==> src/rtl/oam_dma_ctrl.sv <==
// Sprite DMA controller: passes CPU accesses to mem while idle and copies one page into OAM on trigger.
// Latency: 2 cycles from trigger edge to first oam_we (3 with ALIGN); 513/514-cycle stall per transfer.
// Backpressure: stalls the CPU through cpu_rdy while busy; a CPU write held during HALT extends HALT.
module oam_dma_ctrl #(
  parameter int ADDR_WIDTH = 16,
  parameter int REG_WIDTH = 8,
  parameter logic [ADDR_WIDTH-1:0] DMA_REG_ADDR = 16'h4014,
  parameter int XFER_LEN = 256,
  localparam int IDX_W = $clog2(XFER_LEN),
  localparam int PAGE_W = ADDR_WIDTH - IDX_W
) (
  input  logic                  clk,
  input  logic                  reset_n,
  input  logic [ADDR_WIDTH-1:0] cpu_addr,
  input  logic [REG_WIDTH-1:0]  cpu_wdata,
  input  logic                  cpu_we,
  output logic [REG_WIDTH-1:0]  cpu_rdata,
  output logic                  cpu_rdy,
  output logic [ADDR_WIDTH-1:0] mem_addr,
  output logic [REG_WIDTH-1:0]  mem_din,
  output logic                  mem_we,
  input  logic [REG_WIDTH-1:0]  mem_dout,
  output logic [IDX_W-1:0]      oam_addr,
  output logic [REG_WIDTH-1:0]  oam_data,
  output logic                  oam_we,
  output logic                  dma_busy
);

  typedef enum logic [2:0] {
    ST_IDLE  = 3'd0,
    ST_HALT  = 3'd1,
    ST_ALIGN = 3'd2,
    ST_READ  = 3'd3,
    ST_WRITE = 3'd4
  } state_t;

  state_t            state_q, state_d;
  logic [PAGE_W-1:0] page_q, page_d;
  logic [IDX_W-1:0]  idx_q, idx_d;
  logic              parity_q, parity_d;

  // State, source page, byte index and the free-running parity bit.
  always_ff @(posedge clk or negedge reset_n) begin
    if (!reset_n) begin
      state_q  <= ST_IDLE;
      page_q   <= '0;
      idx_q    <= '0;
      parity_q <= 1'b0;
    end else begin
      state_q  <= state_d;
      page_q   <= page_d;
      idx_q    <= idx_d;
      parity_q <= parity_d;
    end
  end

  // Next-state decode and bus steering; mem belongs to the CPU only in IDLE.
  always_comb begin
    state_d  = state_q;
    page_d   = page_q;
    idx_d    = idx_q;
    parity_d = ~parity_q;
    mem_addr = cpu_addr;
    mem_din  = cpu_wdata;
    mem_we   = 1'b0;
    oam_we   = 1'b0;
    oam_data = mem_dout;
    case (state_q)
      ST_IDLE: begin
        mem_we = cpu_we;
        if (cpu_we && (cpu_addr == DMA_REG_ADDR)) begin
          // The trigger write itself is swallowed, not forwarded to mem.
          mem_we  = 1'b0;
          page_d  = cpu_wdata[PAGE_W-1:0];
          state_d = ST_HALT;
        end
      end
      ST_HALT: begin
        // The 6502 ignores RDY during writes; wait until it is really stopped.
        if (!cpu_we) begin
          state_d = parity_q ? ST_ALIGN : ST_READ;
        end
      end
      ST_ALIGN: begin
        state_d = ST_READ;
      end
      ST_READ: begin
        mem_addr = {page_q, idx_q};
        state_d  = ST_WRITE;
      end
      ST_WRITE: begin
        oam_we = 1'b1;
        if (idx_q == IDX_W'(XFER_LEN - 1)) begin
          idx_d   = '0;
          state_d = ST_IDLE;
        end else begin
          idx_d   = idx_q + 1'b1;
          state_d = ST_READ;
        end
      end
      default: begin
        state_d = ST_IDLE;
      end
    endcase
  end

  assign cpu_rdata = mem_dout;
  assign cpu_rdy   = (state_q == ST_IDLE);
  assign dma_busy  = ~cpu_rdy;
  assign oam_addr  = idx_q;

endmodule

==> config.mk <==
export PLATFORM = asap7
export DESIGN_NAME = oam_dma_ctrl
export DESIGN_NICKNAME = d
export VERILOG_FILES = /design/src/rtl/oam_dma_ctrl.sv
export SDC_FILE = /design/constraint.sdc
export NUM_CORES = 1
export LEC_CHECK = 0
export BUFFER_PORTS_ARGS = -buffer_cell BUFx2_ASAP7_75t_R
export CAP_MARGIN = 20
export CORE_MARGIN = 0.75
export CORE_UTILIZATION = 40
export CORNER = BC
export DETAILED_ROUTE_END_ITERATION = 16
export GPL_ROUTABILITY_DRIVEN = 0
export PLACE_DENSITY = 0.77
export SLEW_MARGIN = 20
export SYNTH_ARGS = -nofsm -noshare
export SYNTH_HDL_FRONTEND = slang
export SYNTH_SLANG_ARGS = --single-unit
==> constraint.sdc <==
# times in ps, capacitances in fF
create_clock -name clk -period 180 [get_ports clk]
set_input_delay 0 -clock clk [delete_from_list [all_inputs] [get_ports clk]]
set_output_delay 0 -clock clk [all_outputs]
set_load 1 [all_outputs]
==> impl_metrics.toml, run 1 <==
[status]
status = "finished with violations"
failed_checks = "setup timing"

[critical_path]
critPathKind = "reg -> out"
endpoint_kind = "output pin"
rr_startpoint = "state_q[1]"
r2r_slack_ps = 8
required_ps = 180
reg2reg_depth = 6
cp_max_fo = 6
worstPathArrival_ps = 185
start_kind = "register"
crit_path_start = "state_q[1]"

[sta]
rsz0062_at_grt = "true"
tightest_slew_ps = 65.6
hold_slack_ps = 0.0305
fmax_ghz = 5.39
slew_headroom_pct = 79.5
report.final.setup_viol = 17
hold_viol_final = 0
clock_skew_ps = 3.14
fin_ws_ps = -5.46
timing.final.crit_period_ps = 185
drv_slew = 0
fin_crit_sh_pct = 103

[synth]
synth-compound-area-share_pct = 15.5
synthAdderAreaFrac_pct = 0
synth_seq_cells = 20
ys_seq_area_share_pct = 36.0
async_flop_share_pct = 100
synth-simple-area-share_pct = 24.3
synth_area_leaders = "DFFASRHQNx1 (36%), BUFx2 (9.4%), AO21x1 (7.1%)"
syn_area_um2 = 21.0
ys_types = 32
synth_top_cell_by_area = "DFFASRHQNx1"
synthXorXnorAreaFrac_pct = 5.41
syn_inst = 171
synth_ff_type = "DFFASRHQNx1"
yosysTopAreaCellShare_pct = 36.0
avgSynthCellArea_um2 = 0.123
yosysWarnings = 1
synth_comb_area_leader = "simple AND/OR/NAND/NOR gates"

[placement]
pre_cts_ws_ps = 13.8
hpwl_um = 355
io_buffers = 62
place_area_um2 = 26.4

[final_layout]
areaGrowthSynthToFinish_pct = 38.0
final_layout_size_suffix_gt1_share_pct = 49.4
n_antenna_cell = 0
nets = 297
final_cell_area_um2 = 29.0
layout_commonest_cell = "BUFx2"
final_cell_mix = "BUFx2 (70), INVx1 (27), BUFx3 (27)"

[worst_hold_path]
hold_start = "mem_dout[7]"
hp-class = "in -> out"
hold_depth = 0

[cts]
cts_num_sinks = 20
clkTransAtPathRegs_ps = 27
cts_tree = "done"
htreeDepth = 1
clockBufferDepth = 2
numCtsBuffers = 3
clkLatencyLatePin_ps = 35
clock-root-buffer = "BUFx2"

[routing]
drc_errors = 0
routed_wl_um = 468
wl_per_cell_um = 1.50
vias = 1833
firstDrtPassIters = 2
routed_via_density = 5.86
final_antenna_net_count = 0
drt_iter0_drc = 9

[floorplan]
die_w_um = 8.75
start_util_pct = 41.4
die_area_um2 = 76.6
coreArea_um2 = 50.8
io_pins = 87
fp.dieH_um = 8.75
row_count = 26

[global_routing]
grt_pass1_wl_um = 724
grt_overflow = 0
grt_pass1_vias = 1678
grt_max_degree = 21
grtUsageTotal_pct = 7.35

[power_and_ir_drop]
leakagePower_nw = 17.4
power.density_mw_per_mm2 = 8270
ir_drop_v = 0.00283

[job]
cap_viol_max_count = 0
==> cells in the mapped netlist, types with 2 or more instances <==
library cell / count
BUFx2: 27
INVx1: 27
DFFASRHQNx1: 20
AO21x1: 17
NOR2x1: 17
OR5x1: 10
OA21x2: 8
OR3x1: 7
XNOR2x2: 6
OAI21x1: 4
OR2x2: 3
AND2x2: 2
BUFx3: 2
NOR3x1: 2
OR4x1: 2
==> stage by stage <==
step / TNS [ps] / instances / power [mW] / utilization (%)
2_1_floorplan: 0 / 190 / 0.134 / -
3_5_place_dp: 0 / 284 / 0.156 / 51.9
5_1_grt: -183 / 313 / 0.250 / 57.1
4_1_cts: -44.2 / 311 / 0.242 / 56.8
6_report: -66.2 / 313 / 0.240 / 57.1
3_3_place_gp: 0 / 284 / 0.155 / 51.9
==> area by class of cell <==
| type | count | area [µm²] |
|---|---|---|
| fill | 279 | 21.8 |
| multi-input combinational | 90 | 9.59 |
| timing repair buffer | 98 | 7.80 |
| sequential | 20 | 7.58 |
| tap | 52 | 1.52 |
| inverter | 29 | 1.37 |
| tie | 20 | 0.875 |
| clock buffer | 3 | 0.219 |
| clock inverter | 1 | 0.0729 |
==> power breakdown <==
part	switching, mW	internal [mW]
combinational	0.0263	0.0302
clock	0.0548	0.0259
sequential	0	0.103
total	0.0811	0.159
==> cell families after synthesis <==
kind of cell / after synthesis
compound gates: 32
xor+xnor: 7
buf+inv: 60
flops: 20
other cells: 1
simple gates: 51
==> path summary, 6_finish.rpt <==
check	end
setup reg to reg	oam_addr[5]
max in group asynchronous	page_q[0]
setup / recovery	mem_addr[8]
hold / removal	cpu_rdata[7]
min in group asynchronous	oam_addr[3]
hold reg to reg	parity_q
==> sequential cells by signal (all words and copies together) (netlist names) <==
register,cells
oam_addr,8
page_q,8
state_q,3
parity_q,1
==> worst max-delay path: stages (launching register included) <==
cell,delay [ps]
DFFASRHQNx1,47
BUFx3,17
OR3x2,32
BUFx6f,20
NOR2x1,8
AO21x1,12
BUFx2,13
==> what timing repair did <==
item,4_1_cts,5_1_grt
cloned,3,0
hold buffers,12,0
setup endpoints to repair,17,19
hold endpoints to repair,30,0
setup buffers,8,2
pin swaps,4,1
resized for setup,17,0
==> per-layer routing <==
metal	GRT usage (%)	wire [µm]
M2	15.1	158
M4	2.42	51
M3	15.1	227
M5	3.16	30
M6	0.0883	0
M7	0	0
(Power assumes the default switching activity.)
==> inputs of run 2 (changes only) <==
Settings changed: BUFFER_PORTS_ARGS -buffer_cell BUFx2_ASAP7_75t_R to default, DONT_BUFFER_PORTS from default to 1, PLACE_DENSITY 0.77 to 0.61.
==> run 2 against run 1 <==
  * The flow now finishes without violations
  * Clock power grew 2%
  * Maximum frequency grew 5.2%
  * Non-clock buffer count shrank 50
  * Die area stayed put
  * Power shrank 11%
  * Sequential share of layout area increased by 3.4 points
  * Utilization down 6.5 points
  * Global-route usage up 0.33 points
  * Sequential power barely moved
  * Combinational power fell by 51%
  * Largest power group unchanged
==> impl_metrics.toml, run 2 (same netlist as run 1, synthesis figures left out) <==
[status]
status = "completed"

[sta]
hold_viol_final = 0
rsz0062_at_grt = "true"
clock_skew_ps = 3.36
fmax_ghz = 5.67
fin_crit_sh_pct = 98.0
timing.final.crit_period_ps = 176
slew_headroom_pct = 79.5
tightest_slew_ps = 65.6
drv_slew = 0
report.final.setup_viol = 0

[power_and_ir_drop]
power.density_mw_per_mm2 = 8290
ir_drop_v = 0.00254
leakagePower_nw = 15.5
total_power_mw = 0.213

[global_routing]
grtUsageTotal_pct = 7.68
grt_overflow = 0
grt_pass1_vias = 1626
grt_pass1_wl_um = 734
grt_max_degree = 21

[cts]
clkLatencyLatePin_ps = 35
cts_num_sinks = 20
clkTransAtPathRegs_ps = 28
clockBufferDepth = 2
clock-root-buffer = "BUFx2"
numCtsBuffers = 3
htreeDepth = 1
cts_tree = "done"

[floorplan]
die_area_um2 = 76.6
row_count = 26
io_pins = 87
coreArea_um2 = 50.8
fp.dieH_um = 8.75
start_util_pct = 41.4
die_w_um = 8.75

[critical_path]
path_cells = "BUFx3 -> NAND2x2 -> OR2x6 -> BUFx12f -> OR5x1 -> BUFx3 -> OA21x2 -> BUFx3"
worstPathArrival_ps = 213
endpoint_kind = "register"
r2r_slack_ps = 4
crit_path_start = "state_q[1]"
rr_startpoint = "state_q[1]"
required_ps = 217
cp_max_fo = 9
critPathMaxStageDelay_ps = 47
critPathTopFamily = "buffers and inverters"
critPathSlowestCell = "DFFASRHQNx1"
reg2reg_depth = 8
rr_endpoint = "page_q[0]"
timing.critical_path.mode_cell = "BUFx3"
path_buf_inv = 4
start_kind = "register"
critPathKind = "reg -> reg"
crit_cells = 8
endpoint = "page_q[0]"

[placement]
io_buffers = 0
hpwl_um = 346

[final_layout]
nets = 247
layout_commonest_cell = "BUFx2"
final_util_pct = 50.6
areaGrowthSynthToFinish_pct = 22.2
final_layout_size_suffix_gt1_share_pct = 38.9
final_cell_mix = "BUFx2 (29), INVx1 (27), DFFASRHQNx1 (20), TIEHIx1 (20), AO21x1 (17)"
fill_cells = 265
n_antenna_cell = 0

[routing]
drc_errors = 0
wl_per_cell_um = 1.83
routed_wl_um = 482
final_antenna_net_count = 0
routed_via_density = 6.32
vias = 1663
firstDrtPassIters = 2
drt_iter0_drc = 35

[job]
cap_viol_max_count = 0

[worst_hold_path]
hp-class = "in -> out"
==> run 2: final cells by class <==
type / count / area, µm² / share of cell area (%)
multi-input cells: 90 / 9.83 / 38.2
flip-flops and latches: 20 / 7.58 / 29.5
repair buffers: 48 / 4.26 / 16.6
well taps: 52 / 1.52 / 5.90
inverters: 29 / 1.37 / 5.33
tie cells: 20 / 0.875 / 3.40
clock buffers: 3 / 0.219 / 0.850
clock inverters: 1 / 0.0729 / 0.283
==> run 2: metal layers <==
metal  up-vias  routed length [µm]  global-route usage (%)
M6           0                   2                   0.530
M1         597                   -                       -
M2         850                 152                    14.6
M5          16                  39                    3.33
M7           -                   0                       0
M3         141                 235                    16.2
M4          59                  52                    2.95
==> run 2: metrics by stage <==
| step | setup TNS [ps] | hold slack, ps | setup WS (ps) | cell area (µm²) | cells |
|---|---|---|---|---|---|
| global route | -12.0 | 0.0194 | -2.16 | 25.7 | 263 |
| finish | 0 | 0.0247 | 3.63 | 25.7 | 263 |
| floorplan | 0 | -16.9 | 1.84 | 21.9 | 190 |
| CTS | 0 | 0.0290 | 2.31 | 24.9 | 260 |
| detailed placement | 0 | -16.5 | 13.0 | 21.8 | 221 |
| global placement | 0 | -16.5 | 15.8 | 21.8 | 221 |
==> run 2: worst min-delay path by stage <==
stage / start / endpoint / cells after the start
after floorplan: reset_n / oam_addr[0] / 0
after global placement: reset_n / oam_addr[1] / 0
after detailed placement: reset_n / oam_addr[0] / 0
after CTS: cpu_wdata[6] / mem_din[6] / 0
after global routing: cpu_wdata[5] / mem_din[5] / 0
final: cpu_wdata[0] / mem_din[0] / 0
==> run 2: repair_timing <==
action                                 in CTS  in global routing
hold buffers                               29                  0
resized for setup                           4                 14
gates cloned                                1                  1
setup buffers                               5                  2
pin swaps                                   0                  4
setup endpoints to repair                  17                 19
endpoints found under the hold margin      30                  0
==> run 2: where the power goes <==
part	switching, mW	leakage [nW]	internal (mW)
sequential	0	2.15	0.103
clock	0.0565	0.179	0.0259
combinational	0.0157	13.2	0.0121
total	0.0723	15.5	0.141
==> inputs of run 3 (changes only) <==
Settings changed: CORE_MARGIN 0.75 to 1.2.
==> run 3 against run 2 <==
  * The flow now finishes with violations (hold timing)
  * Sequential share of layout area up 0.53 points
  * Combinational power up 5%
  * Cell count down 0.76%
  * Non-clock buffer count down 2
  * Design area down 1.8%
  * Clock skew down 0.78 ps
==> impl_metrics.toml, run 3 (same netlist as run 1, synthesis figures left out) <==
[critical_path]
start_kind = "register"
critPathKind = "reg -> out"
worstPathArrival_ps = 177
cp_max_fo = 8
required_ps = 180
endpoint_kind = "output pin"

[floorplan]
coreArea_um2 = 50.4
row_count = 26
die_w_um = 9.65
start_util_pct = 41.7
io_pins = 87
fp.dieH_um = 9.65
die_area_um2 = 93.2

[cts]
htreeDepth = 1
clockBufferDepth = 2
clkTransAtPathRegs_ps = 27
cts_num_sinks = 20
clock-root-buffer = "BUFx2"
cts_tree = "done"
clkLatencyLatePin_ps = 35
numCtsBuffers = 3

[power_and_ir_drop]
leakagePower_nw = 14.6
ir_drop_v = 0.00231
swShare_pct = 30.0
p_sw_mw = 0.0703
power_frac_comb_pct = 12.5
power.density_mw_per_mm2 = 9260
p_seq_share_pct = 43.9
intPower_mw = 0.164
total_power_mw = 0.234
p_clk_share_pct = 43.5

[sta]
hold_slack_ps = -0.0625
clock_skew_ps = 2.58
tightest_slew_ps = 66.3
fin_ws_ps = 3.42
fmax_ghz = 5.66
report.final.setup_viol = 0
slew_headroom_pct = 79.3
fin_crit_sh_pct = 98.1
rsz0062_at_grt = "true"
hold_viol_final = 2
final.setup.tns_ps = 0
timing.final.crit_period_ps = 177
drv_slew = 0

[job]
cap_viol_max_count = 0

[routing]
final_antenna_net_count = 0
vias = 1622
drt_iter0_drc = 37
wl_per_cell_um = 1.86
firstDrtPassIters = 2
routed_via_density = 6.21
drc_errors = 0
routed_wl_um = 486

[global_routing]
grt_max_degree = 21
grt_pass1_wl_um = 722
grt_pass1_vias = 1502
grt_overflow = 0
grtUsageTotal_pct = 6.21

[final_layout]
fill_cells = 274
nets = 245
final_layout_size_suffix_gt1_share_pct = 37.8
n_antenna_cell = 0
final_cell_mix = "BUFx2 (33), INVx1 (27), DFFASRHQNx1 (20), TIEHIx1 (20), AO21x1 (17)"
layout_commonest_cell = "BUFx2"
areaGrowthSynthToFinish_pct = 20.1

[status]
status = "finished with violations"
failed_checks = "hold timing"

[placement]
pre_cts_ws_ps = 13.2
io_buffers = 0
hpwl_um = 376

[worst_hold_path]
hp-class = "in -> reg"
## run 3: area by class of cell
cell class | count | area [µm²] | share of cell area, %
timing repair buffer | 46 | 3.82 | 15.1
tap | 52 | 1.52 | 6.00
multi-input combinational | 90 | 9.71 | 38.4
clock buffer | 4 | 0.394 | 1.56
inverter | 29 | 1.37 | 5.42
tie | 20 | 0.875 | 3.46
sequential | 20 | 7.58 | 30.0
## run 3: per-stage QoR
step / hold WS (ps) / instance area, µm² / util [%] / cells
after floorplan: -16.9 / 21.9 / - / 190
after global placement: -16.2 / 21.9 / 43.3 / 222
after detailed placement: -16.3 / 21.9 / 43.3 / 222
after CTS: 0.0300 / 24.7 / 48.9 / 256
after global routing: -0.345 / 25.3 / 50.1 / 261
final: -0.0625 / 25.3 / 50.1 / 261
## run 3: layer usage
layer  GRT usage (%)  wire length [µm]  vias to the layer above
M2              12.4               157                      850
M5              1.88                31                        3
M1                 -                 -                      593
M4              3.06                67                       62
M6            0.0722                 0                        0
M3              12.7               229                      114
M7                 0                 0                        -
## run 3: what timing repair did
action | CTS | global route
gates resized for setup | 3 | 5
gates cloned | 0 | 2
hold buffers | 27 | 1
setup endpoints to repair | 16 | 16
pin swaps | 1 | 2
setup buffers | 3 | 2
endpoints found under the hold margin | 30 | 2
## run 3: worst paths after layout
check	slack [ps]	endpoint	cells after the start	start
min reg2reg	31	parity_q	0	parity_q
max	3	mem_addr[13]	5	state_q[1]
max reg2reg	6	oam_addr[6]	6	state_q[1]
max in group asynchronous	158	oam_addr[7]	4	reset_n
min in group asynchronous	7	page_q[1]	4	reset_n
min	-0.06	page_q[0]	4	cpu_addr[13]
## run 3: power groups by stage
stage | combinational, mW | sequential, mW | clock [mW]
2_1_floorplan | 0.0283 | 0.106 | 0
3_3_place_gp | 0.0167 | 0.106 | 0
3_5_place_dp | 0.0169 | 0.106 | 0
4_1_cts | 0.0289 | 0.103 | 0.101
5_1_grt | 0.0311 | 0.103 | 0.109
6_report | 0.0294 | 0.103 | 0.102
## run 3: critical path, stage by stage (launching register included)
cell,delay (ps)
DFFASRHQNx1,46
BUFx3,19
OR3x2,33
BUFx6f,21
NOR2x1,8
AO21x1,13
